--- config.mk ---
export PLATFORM = asap7
export DESIGN_NAME = csi2_packet_tx
export DESIGN_NICKNAME = d
export VERILOG_FILES = /design/src/rtl/csi2_pkg.sv /design/src/rtl/csi2_crc16_2b.sv /design/src/rtl/csi2_packet_tx.sv
export SDC_FILE = /design/constraint.sdc
export NUM_CORES = 1
export LEC_CHECK = 0
export BUFFER_PORTS_ARGS = -buffer_cell BUFx2_ASAP7_75t_R
export CORE_ASPECT_RATIO = 2
export CORE_MARGIN = 1.2
export CORE_UTILIZATION = 25
export CORNER = BC
export CTS_BUF_LIST = BUFx4_ASAP7_75t_R BUFx8_ASAP7_75t_R
export CTS_CLUSTER_DIAMETER = 30
export DETAILED_ROUTE_END_ITERATION = 16
export PLACE_DENSITY = 0.42
export SLEW_MARGIN = 20
export SYNTH_ARGS = -nofsm -noshare
export SYNTH_HDL_FRONTEND = slang
export SYNTH_SLANG_ARGS = --single-unit
--- constraint.sdc ---
# times in ps, capacitances in fF
create_clock -name clk -period 308 [get_ports clk]
set_input_delay 92.4 -clock clk [delete_from_list [all_inputs] [get_ports clk]]
set_output_delay 92.4 -clock clk [all_outputs]
set_load 5 [all_outputs]
--- src/rtl/csi2_pkg.sv ---
// Shared CSI-2 definitions: data-type constants, CRC parameters and the
// header ECC / payload CRC helper functions used by both TX and RX paths.
package csi2_pkg;

    localparam logic [5:0] DT_FRAME_START = 6'h00;
    localparam logic [5:0] DT_FRAME_END   = 6'h01;
    localparam logic [5:0] DT_LINE_START  = 6'h02;
    localparam logic [5:0] DT_LINE_END    = 6'h03;
    localparam logic [5:0] DT_RAW8        = 6'h2A;
    localparam logic [5:0] DT_RAW10       = 6'h2B;
    localparam logic [5:0] DT_LONG_MIN    = 6'h10;

    localparam logic [15:0] CRC16_POLY = 16'h8408;
    localparam logic [15:0] CRC16_SEED = 16'hFFFF;

    typedef enum logic [2:0] {
        ST_IDLE,
        ST_HDR0,
        ST_HDR1,
        ST_PAYLOAD,
        ST_FOOTER
    } tx_state_t;

    function automatic logic is_short_dt(input logic [5:0] dt);
        return dt < DT_LONG_MIN;
    endfunction

    // Hamming parity over {WC[15:8], WC[7:0], DI}; each mask selects the data bits feeding one parity bit.
    function automatic logic [5:0] csi2_ecc(input logic [23:0] d);
        logic [5:0] p;
        p[0] = ^(d & 24'hF12CB7);
        p[1] = ^(d & 24'hF2555B);
        p[2] = ^(d & 24'h749A6D);
        p[3] = ^(d & 24'hB8E38E);
        p[4] = ^(d & 24'hDF03F0);
        p[5] = ^(d & 24'hEFFC00);
        return p;
    endfunction

    function automatic logic [15:0] crc16_byte(input logic [15:0] crc, input logic [7:0] b);
        logic [15:0] c;
        c = crc ^ {8'h00, b};
        for (int unsigned i = 0; i < 8; i++) begin
            c = c[0] ? ((c >> 1) ^ CRC16_POLY) : (c >> 1);
        end
        return c;
    endfunction

endpackage

--- src/rtl/csi2_crc16_2b.sv ---
// Combinational CSI-2 CRC-16 next state for one byte pair, low byte first.
module csi2_crc16_2b
    import csi2_pkg::*;
(
    input  logic [15:0] crc_in,
    input  logic [15:0] data,
    output logic [15:0] crc_out
);

    always_comb begin
        crc_out = crc16_byte(crc16_byte(crc_in, data[7:0]), data[15:8]);
    end

endmodule

--- src/rtl/csi2_packet_tx.sv ---
// CSI-2 transmit packetizer for the 16-bit byte-pair datapath: header with
// ECC, payload pass-through with CRC accumulation, and CRC footer.
module csi2_packet_tx
    import csi2_pkg::*;
#(
    parameter logic ODD_WC_ERR = 1'b1
) (
    input  logic        clk,
    input  logic        rst,
    input  logic        start,
    input  logic [1:0]  vc,
    input  logic [5:0]  data_type,
    input  logic [15:0] word_count,
    input  logic [15:0] in_data,
    input  logic        in_valid,
    output logic        in_ready,
    output logic [15:0] out_data,
    output logic        out_valid,
    input  logic        out_ready,
    output logic        out_sop,
    output logic        out_eop,
    output logic        busy,
    output logic        err
);

    tx_state_t   state_q, state_d;
    logic [7:0]  di_q;
    logic [15:0] wc_q;
    logic [5:0]  ecc_q;
    logic        short_q;
    logic        odd_q;
    logic [16:0] rem_q, rem_d;
    logic [15:0] crc_q, crc_d, crc_pay;
    logic [15:0] pay_word, word_d;
    logic        out_free, load, sop_d, eop_d, capture, err_d;

    // Busy covers the window where the final word is still held in the output register.
    assign busy     = (state_q != ST_IDLE) || out_valid;
    assign out_free = !out_valid || out_ready;
    assign in_ready = (state_q == ST_PAYLOAD) && out_free;

    always_comb begin
        pay_word = in_data;
        if (odd_q && rem_q == 17'd2) begin
            pay_word[15:8] = 8'h00;
        end
    end

    csi2_crc16_2b u_crc (
        .crc_in  (crc_q),
        .data    (pay_word),
        .crc_out (crc_pay)
    );

    always_comb begin
        state_d = state_q;
        load    = 1'b0;
        word_d  = out_data;
        sop_d   = 1'b0;
        eop_d   = 1'b0;
        crc_d   = crc_q;
        rem_d   = rem_q;
        capture = 1'b0;
        err_d   = 1'b0;
        case (state_q)
            ST_IDLE: begin
                crc_d = CRC16_SEED;
                if (start && !busy) begin
                    if (ODD_WC_ERR && !is_short_dt(data_type) && word_count[0]) begin
                        err_d = 1'b1;
                    end else begin
                        capture = 1'b1;
                        state_d = ST_HDR0;
                    end
                end
            end
            ST_HDR0: begin
                if (out_free) begin
                    load    = 1'b1;
                    word_d  = {wc_q[7:0], di_q};
                    sop_d   = 1'b1;
                    state_d = ST_HDR1;
                end
            end
            ST_HDR1: begin
                if (out_free) begin
                    load   = 1'b1;
                    word_d = {2'b00, ecc_q, wc_q[15:8]};
                    if (short_q) begin
                        eop_d   = 1'b1;
                        state_d = ST_IDLE;
                    end else if (rem_q == '0) begin
                        state_d = ST_FOOTER;
                    end else begin
                        state_d = ST_PAYLOAD;
                    end
                end
            end
            ST_PAYLOAD: begin
                if (in_valid && in_ready) begin
                    load   = 1'b1;
                    word_d = pay_word;
                    crc_d  = crc_pay;
                    rem_d  = rem_q - 17'd2;
                    if (rem_q <= 17'd2) begin
                        state_d = ST_FOOTER;
                    end
                end
            end
            ST_FOOTER: begin
                if (out_free) begin
                    load    = 1'b1;
                    word_d  = crc_q;
                    eop_d   = 1'b1;
                    state_d = ST_IDLE;
                end
            end
            default: state_d = ST_IDLE;
        endcase
    end

    always_ff @(posedge clk) begin
        if (rst) begin
            state_q <= ST_IDLE;
        end else begin
            state_q <= state_d;
        end
    end

    always_ff @(posedge clk) begin
        if (rst) begin
            crc_q     <= CRC16_SEED;
            rem_q     <= '0;
            di_q      <= '0;
            wc_q      <= '0;
            ecc_q     <= '0;
            short_q   <= 1'b0;
            odd_q     <= 1'b0;
            err       <= 1'b0;
            out_data  <= '0;
            out_valid <= 1'b0;
            out_sop   <= 1'b0;
            out_eop   <= 1'b0;
        end else begin
            crc_q <= crc_d;
            err   <= err_d;
            if (capture) begin
                di_q    <= {vc, data_type};
                wc_q    <= word_count;
                ecc_q   <= csi2_ecc({word_count, vc, data_type});
                short_q <= is_short_dt(data_type);
                odd_q   <= word_count[0] && !is_short_dt(data_type);
                // Odd counts round up to whole byte pairs; the pad byte is zeroed on the last word.
                rem_q   <= {1'b0, word_count} + {16'h0000, word_count[0]};
            end else begin
                rem_q <= rem_d;
            end
            if (load) begin
                out_data  <= word_d;
                out_valid <= 1'b1;
                out_sop   <= sop_d;
                out_eop   <= eop_d;
            end else if (out_ready) begin
                out_valid <= 1'b0;
                out_sop   <= 1'b0;
                out_eop   <= 1'b0;
            end
        end
    end

endmodule

==> results by group, run 1 <==
Pwr
  – Clk network pwr share: 0.135
  – Gate power share: 0.570
  – Leakage Power: approximately 66 nW
  – P per Cell Area: ~25,000 nW/µm²
  – Sequential Power Share: 0.295
  – Pint: between 1 and 1.5 mW
  – Switching power: 0.9588 mW
  – VDD IR-drop max: slightly below 7 mV
  – Sw Ratio: 0.3943

Timing
  – FMAX: 3526 MHz
  – Setup tns final: 0 ps
  – RSZ-0062 raised after global routing: false
  – Final period util: 0.9209
  – Slew Limit Fails: 0
  – Slew headroom: 0.7188
  – Final Skew: 3.211 ps
  – Worst Max-Slew Pin Slew: around 90 ps
  – Minimum clock period: ~280 ps
  – Fin. Hold Viols: 0
  – Setup Viol. Count Final: 0

Setup path
  – CP peak stage delay: between 40 and 50 ps
  – Critical Path, Cell by Cell: BUFx3, AND3x1, NAND2x1, BUFx2
  – Slowest stage cell on the critical path: AND3x1
  – CP delay by family, top: simple AND/OR/NAND/NOR gates
  – Worst Path Arrival: 191 ps
  – CP endpoint kind: output pin
  – Crit Path Class: register to output pin
  – Critical Path RT: between 200 and 250 ps
  – Maximum net fanout on the critical path: 16
  – Worst Path Buf+Inv: 2
  – CP Launch Type: register

Placed design
  – IO Port Bufs: 66
  – Global placer's final weighted congestion: 0.5311
  – Dpl cells: just under 900
  – Final HPWL DP: approximately 1800 µm

Floorplanning
  – Site Rows: 96
  – Die width: 15.50 µm
  – Die H: around 29 µm
  – Starting density of the core: 0.2545
  – Die area: 443.5 µm²
  – I/O pin count: 67
  – Core region area: around 340 µm²

Global routing
  – Global-route wire length before repair: 3335 µm
  – Number of global-route vias before repair: 5,554
  – Largest net degree at the start of global routing: 37
  – Tot GR Track Use: 0.06180
  – GR Overflow Total: 0

Synthesis
  – Xor/xnor cell area share of the yosys netlist: 0.2245
  – Ys Warns: 1
  – Synth cell types: 35
  – Simple-gate share of the synthesized area: 0.1778
  – Synthesized flop and latch total: 87
  – Syn Nets: ~680
  – Compound-Gate Fraction of Synth Area: 0.2386
  – Seq/Total Area, Yosys: 0.2955
  – Adder-cell area share of the yosys netlist: 0
  – Syn Inst Count: 633
  – Syn avg cell area: about 0.14 µm²
  – Cell area after synthesis: about 86 µm²
  – Largest family of logic cells by synthesized area: compound AO/OA/AOI/OAI gates

Clock network
  – Worst skew pair latency: roughly 44 ps
  – CTS buffer count: 9
  – Post-CTS Hold Fix Bufs: 0
  – # H-tree levels: 3
  – Post-CTS Setup Inserts: 0
  – Post-cts sizing count: 0
  – Clock slew at reported path FFs: about 15 ps
  – Clock Tree Buf Depth: 2
  – CTS tree: done
  – Clk sinks: 87
  – CTS root buf: BUFx8

Job
  – Max Cap Viol: 0

Drt
  – Via count: a little under 6k
  – Antenna-violating nets left: 0
  – Residual DRC: 0
  – DR WL/cell: 2.533 µm
  – TritonRoute pass-1 iters: 4
  – Post-DR vias/cell: approximately 6.5
  – Drt initial violations: 106
  – WL final: ~2300 µm

Final layout
  – Layout Cells excl Fill: between 800 and 900
  – Filler instances: around 1.6k
  – Fin nets: 744
  – Inserted Diodes: 0
  – Share of layout cells above drive strength 1: 0.5043
  – Synthesis-to-layout area growth: 14.45%

Min path
  – Hold crit path type: register to register

Status
  – Status: complete, no violations
-- worst reg2reg max path: cells and delay by family, from the launching register on --
family	cells	stage delay [ps]
flip-flops	1	51
XOR/XNOR	3	75
AO/OA/AOI/OAI	1	10
AND/OR/NAND/NOR	3	103
-- cells in the final DEF, fill, tap and decap left out, drive strengths merged --
master / netlist / layout
AND2: 13 / 13
AND3: 18 / 18
AND4: 9 / 9
AND5: 10 / 10
AO21: 28 / 28
AO22: 9 / 9
AO221: 5 / 5
AO32: 3 / 3
AOI21: 11 / 11
AOI211: 12 / 12
AOI22: 8 / 8
BUF: 41 / 106
CKINVDC: 0 / 1
DFFHQN: 87 / 87
INV: 48 / 53
NAND2: 63 / 63
NOR2: 18 / 18
OA21: 28 / 28
OA211: 55 / 55
OA22: 2 / 2
OA33: 1 / 1
OAI21: 8 / 8
OAI22: 4 / 4
OR2: 19 / 19
OR3: 12 / 12
OR4: 1 / 1
XNOR2: 103 / 103
XOR2: 17 / 17
-- worst paths after layout --
check                           startpoint   endpoint  slack (ps)  cells after the start
worst max-delay path            state_q[2]       busy          24                      4
worst max register to register   rem_q[12]   crc_q[3]          59                      7
worst min register to register   crc_q[10]  crc_q[10]          37                      1
worst min-delay path             crc_q[10]  crc_q[10]          37                      1
-- metal layers --
layer  GRT usage  wire, µm  vias up
M7             0         0        -
M6             0         0        0
M5       0.01755        52        0
M4       0.01500        98       35
M3        0.1475      1304      166
M2        0.1150       815     3286
M1             -         -     2305
-- metrics by stage --
stage | setup WS (ps) | hold WS [ps] | total power, mW | cell area [µm²] | util
final | 24.36 | 36.68 | 2.431 | 98.25 | 0.2913
after global routing | 17.44 | 37.99 | 2.518 | 98.25 | 0.2913
after CTS | 21.17 | 36.35 | 2.449 | 98.25 | 0.2913
after detailed placement | 11.96 | 35.57 | 2.126 | 95.83 | 0.2841
after global placement | 14.31 | 35.33 | 2.123 | 95.83 | 0.2841
after floorplan | 15.43 | 34.30 | 1.899 | 85.85 | -
-- synthesized netlist by cell type (all sizes together) --
master,instances,area [µm²]
AND2,13,1.137
AND3,18,1.575
AND4,9,0.9623
AND5,10,1.691
AO21,28,2.449
AO22,9,1.181
AO221,5,0.7290
AO32,3,0.3499
AOI21,11,1.283
AOI211,12,2.100
AOI22,8,1.166
BUF,41,3.339
DFFHQN,87,25.37
INV,48,2.114
NAND2,63,5.511
NOR2,18,1.575
OA21,28,2.858
OA211,55,6.415
OA22,2,0.2916
OA33,1,0.1458
OAI21,8,0.9331
OAI22,4,0.5832
OR2,19,1.662
OR3,12,1.050
OR4,1,0.1021
XNOR2,103,16.53
XOR2,17,2.741
-- area by class of cell --
cell class	instances	area, µm²	area share
clock buffers	10	1.677	0.01706
clock inverters	6	0.7436	0.007568
inverters	48	2.114	0.02152
multi-input cells	457	55.02	0.5600
flip-flops and latches	87	25.37	0.2582
well taps	192	5.599	0.05698
repair buffers	96	7.727	0.07865
-- state kept, by name, summed over array words and instances, names as in the netlist --
register and count:
rem_q 16, crc_q 16, di_q 8, out_sop 1, short_q 1, out_eop 1
odd_q 1, state_q 3, out_valid 1, err 1, out_data 16, wc_q 16
ecc_q 6
-- power by group through the flow --
stage / clock network [mW] / registers (mW) / logic [mW]
after detailed placement: 0 / 0.734 / 1.39
after global placement: 0 / 0.732 / 1.39
after global routing: 0.346 / 0.724 / 1.45
final: 0.328 / 0.717 / 1.39
after CTS: 0.334 / 0.718 / 1.40
after floorplan: 0 / 0.717 / 1.18
-- cells by family after synthesis --
group           after synthesis
compound gates              174
xor+xnor                    120
buf+inv                      89
flops                        87
simple gates                163
Power figures use the tool's default switching activity.
==> run 2: changes to the inputs <==
BUFFER_PORTS_ARGS = -buffer_cell BUFx4_ASAP7_75t_R   (was -buffer_cell BUFx2_ASAP7_75t_R)
SLEW_MARGIN = unset   (was 20)
==> run 2 against run 1 <==
Compared with the run above:
- largest cell class unchanged
- setup slack got worse by 5.8 ps
- worst hold slack worse by 0.72 ps
- final cell count unchanged
- critical endpoint is now in_ready
==> results by group, run 2 (synthesis results as in run 1) <==
Floorplanning
  – I/O pin count: 67 (unchanged)
  – Die H: 28.61 µm (unchanged)
  – Die width: 15.50 µm (unchanged)
  – Die area: 443.5 µm² (unchanged)
  – Core region area: 337.3 µm² (unchanged)
  – Starting density of the core: 0.2545 (unchanged)
  – Site Rows: 96 (unchanged)

Drt
  – Antenna-violating nets left: 0 (unchanged)
  – WL M4: 99 µm (was 98 µm)
  – DR WL/cell: 2.529 µm (was 2.533 µm)
  – Residual DRC: 0 (unchanged)
  – M2 WL: 812 µm (was 815 µm)
  – M3 wire len: 1301 µm (was 1304 µm)
  – Via count: 5,845 (was 5,792)
  – TritonRoute pass-1 iters: 3 (was 4)
  – WL final: 2266 µm (was 2270 µm)
  – Drt initial violations: 99 (was 106)
  – Post-DR vias/cell: 6.523 (was 6.464)

Setup path
  – Worst-case reg-to-reg path depth: 6 (was 7)
  – Crit path depth: 3 (was 4)
  – CP peak stage delay: 67 ps (was 46 ps)
  – Critical Path RT: 216 ps (about the same)
  – Worst Path Buf+Inv: 1 (was 2)
  – Worst Setup SP: state_q[1] (was state_q[2])
  – Maximum net fanout on the critical path: 12 (was 16)
  – FF-to-FF End: out_data[3] (was crc_q[3])
  – Worst Path Arrival: 197 ps (was 191 ps)
  – CP endpoint kind: output pin (unchanged)
  – Critical Path, Cell by Cell: OR3x1, NOR2x1, BUFx4 (was BUFx3, AND3x1, NAND2x1, BUFx2)
  – CP delay by family, top: flip-flops (was simple AND/OR/NAND/NOR gates)
  – Crit path to: in_ready (was busy)
  – CP Launch Type: register (unchanged)
  – Worst R2R Setup Slack: 54 ps (was 59 ps)
  – Slowest stage cell on the critical path: DFFHQNx1 (was AND3x1)
  – Reg2Reg Launch Point: state_q[1] (was rem_q[12])
  – Crit Path Class: register to output pin (unchanged)

Clock network
  – Worst skew pair latency: 44 ps (about the same)
  – CTS buffer count: 9 (unchanged)
  – # H-tree levels: 3 (unchanged)
  – Clk sinks: 87 (unchanged)
  – CTS root buf: BUFx8 (unchanged)
  – Post-CTS Setup Inserts: 0 (unchanged)
  – Post-CTS Hold Fix Bufs: 0 (unchanged)
  – Clock Tree Buf Depth: 2 (unchanged)
  – Clock slew at reported path FFs: 15 ps (about the same)
  – Post-cts sizing count: 0 (unchanged)
  – CTS tree: done (unchanged)

Pwr
  – Leakage Power: 68.31 nW (was 66.29 nW)
  – P per Cell Area: 24,790 nW/µm² (was 24,750 nW/µm²)
  – VDD IR-drop max: 4.573 mV (was 6.814 mV)

Global routing
  – GR Overflow Total: 0 (unchanged)
  – Tot GR Track Use: 0.06189 (was 0.06180)
  – Global-route wire length before repair: 3345 µm (was 3335 µm)
  – Number of global-route vias before repair: 5,628 (was 5,554)
  – Largest net degree at the start of global routing: 30 (was 37)

Final layout
  – Share of layout cells above drive strength 1: 0.5043 (unchanged)
  – Final Core Density: 0.2970 (was 0.2913)
  – Synthesis-to-layout area growth: 16.69% (was 14.45%)
  – Commonest non-fill, non-tap cells in the layout: XNOR2x2 (102), DFFHQNx1 (87), BUFx4 (66) (was XNOR2x2 (102), DFFHQNx1 (87), BUFx2 (66))
  – Fin nets: 744 (unchanged)
  – Finished Cell Area: 100.2 µm² (was 98.25 µm²)
  – Most common cell after layout, fill and taps aside: XNOR2x2 (unchanged)
  – Inserted Diodes: 0 (unchanged)

Timing
  – Slew headroom: 0.7395 (was 0.7188)
  – Final Skew: 3.331 ps (was 3.211 ps)
  – RSZ-0062 raised after global routing: false (unchanged)
  – Slew Limit Fails: 0 (unchanged)
  – Setup tns final: 0 ps (unchanged)
  – Final period util: 0.9397 (was 0.9209)
  – Minimum clock period: 289.4 ps (was 283.6 ps)
  – Worst Max-Slew Pin Slew: 83.35 ps (was 89.97 ps)
  – Fin. Hold Viols: 0 (unchanged)
  – FMAX: 3455 MHz (was 3526 MHz)
  – Setup Viol. Count Final: 0 (unchanged)

Placed design
  – IO Port Bufs: 66 (unchanged)
  – Dpl cell area: 97.70 µm² (was 95.83 µm²)
  – Global placer's final weighted congestion: 0.5435 (was 0.5311)
  – Final HPWL DP: 1844 µm (was 1841 µm)

Job
  – Max Cap Viol: 0 (unchanged)

Status
  – Status: complete, no violations (unchanged)

Min path
  – Hold crit path type: register to register (unchanged)
-- run 2: cell count changes in the layout (fill, tap and decap cells not counted) --
cell          change
BUFx2            -66
BUFx6f            -1
CKINVDCx5p33      -1
BUFx3             +1
INVx2             -1
INVx6             +1
BUFx4            +65
INVx3             +1
CKINVDCx6p67      +1
-- run 2: per-layer routing --
layer / share of wire / track usage
M7: 0 / 0
M6: 0 / 0
M5: 0.023 / 0.01782
M4: 0.044 / 0.01298
M3: 0.57 / 0.1495
M2: 0.36 / 0.1148
-- run 2: final cells by class --
| type | count | area [µm²] |
|---|---|---|
| Clock buffer | 9 | 1.575 |
| Clock inverter | 7 | 0.9040 |
| Fill cell | 1567 | 237.1 |
| Inverter | 48 | 2.114 |
| Multi-Input combinational cell | 457 | 55.02 |
| Sequential cell | 87 | 25.37 |
| Tap cell | 192 | 5.599 |
| Timing Repair Buffer | 96 | 9.594 |
-- run 2: metrics by stage --
step | power, mW | worst slack, ps | hold slack [ps] | std cells
final | 2.483 | 18.58 | 35.96 | 896
after global routing | 2.572 | 11.44 | 37.27 | 896
after CTS | 2.504 | 14.20 | 35.89 | 896
after detailed placement | 2.176 | 8.721 | 35.17 | 880
after global placement | 2.172 | 10.43 | 35.40 | 880
after floorplan | 1.899 | 15.43 | 34.30 | 633
-- run 2: how the worst min path moves through the flow --
stage	startpoint	slack (ps)	cells after the start	endpoint
3_5_place_dp	crc_q[10]	35	1	crc_q[10]
5_1_grt	crc_q[10]	37	1	crc_q[10]
4_1_cts	crc_q[10]	36	1	crc_q[10]
6_report	crc_q[10]	36	1	crc_q[10]
2_1_floorplan	crc_q[10]	34	1	crc_q[10]
3_3_place_gp	crc_q[10]	35	1	crc_q[10]
-- run 2: worst reg2reg max path, delay by kind of cell, from the launching register on --
kind            cells  stage delay (ps)
compound gates      3               85
flops               1               67
simple gates        2               64
buf+inv             1               35
-- run 2: report_power, final --
| group | total [mW] | switching (mW) | internal (mW) | leakage, nW |
|---|---|---|---|---|
| registers | 0.720 | 0.0921 | 0.628 | 13.6 |
| clock network | 0.334 | 0.184 | 0.150 | 1.91 |
| logic | 1.43 | 0.691 | 0.738 | 52.8 |
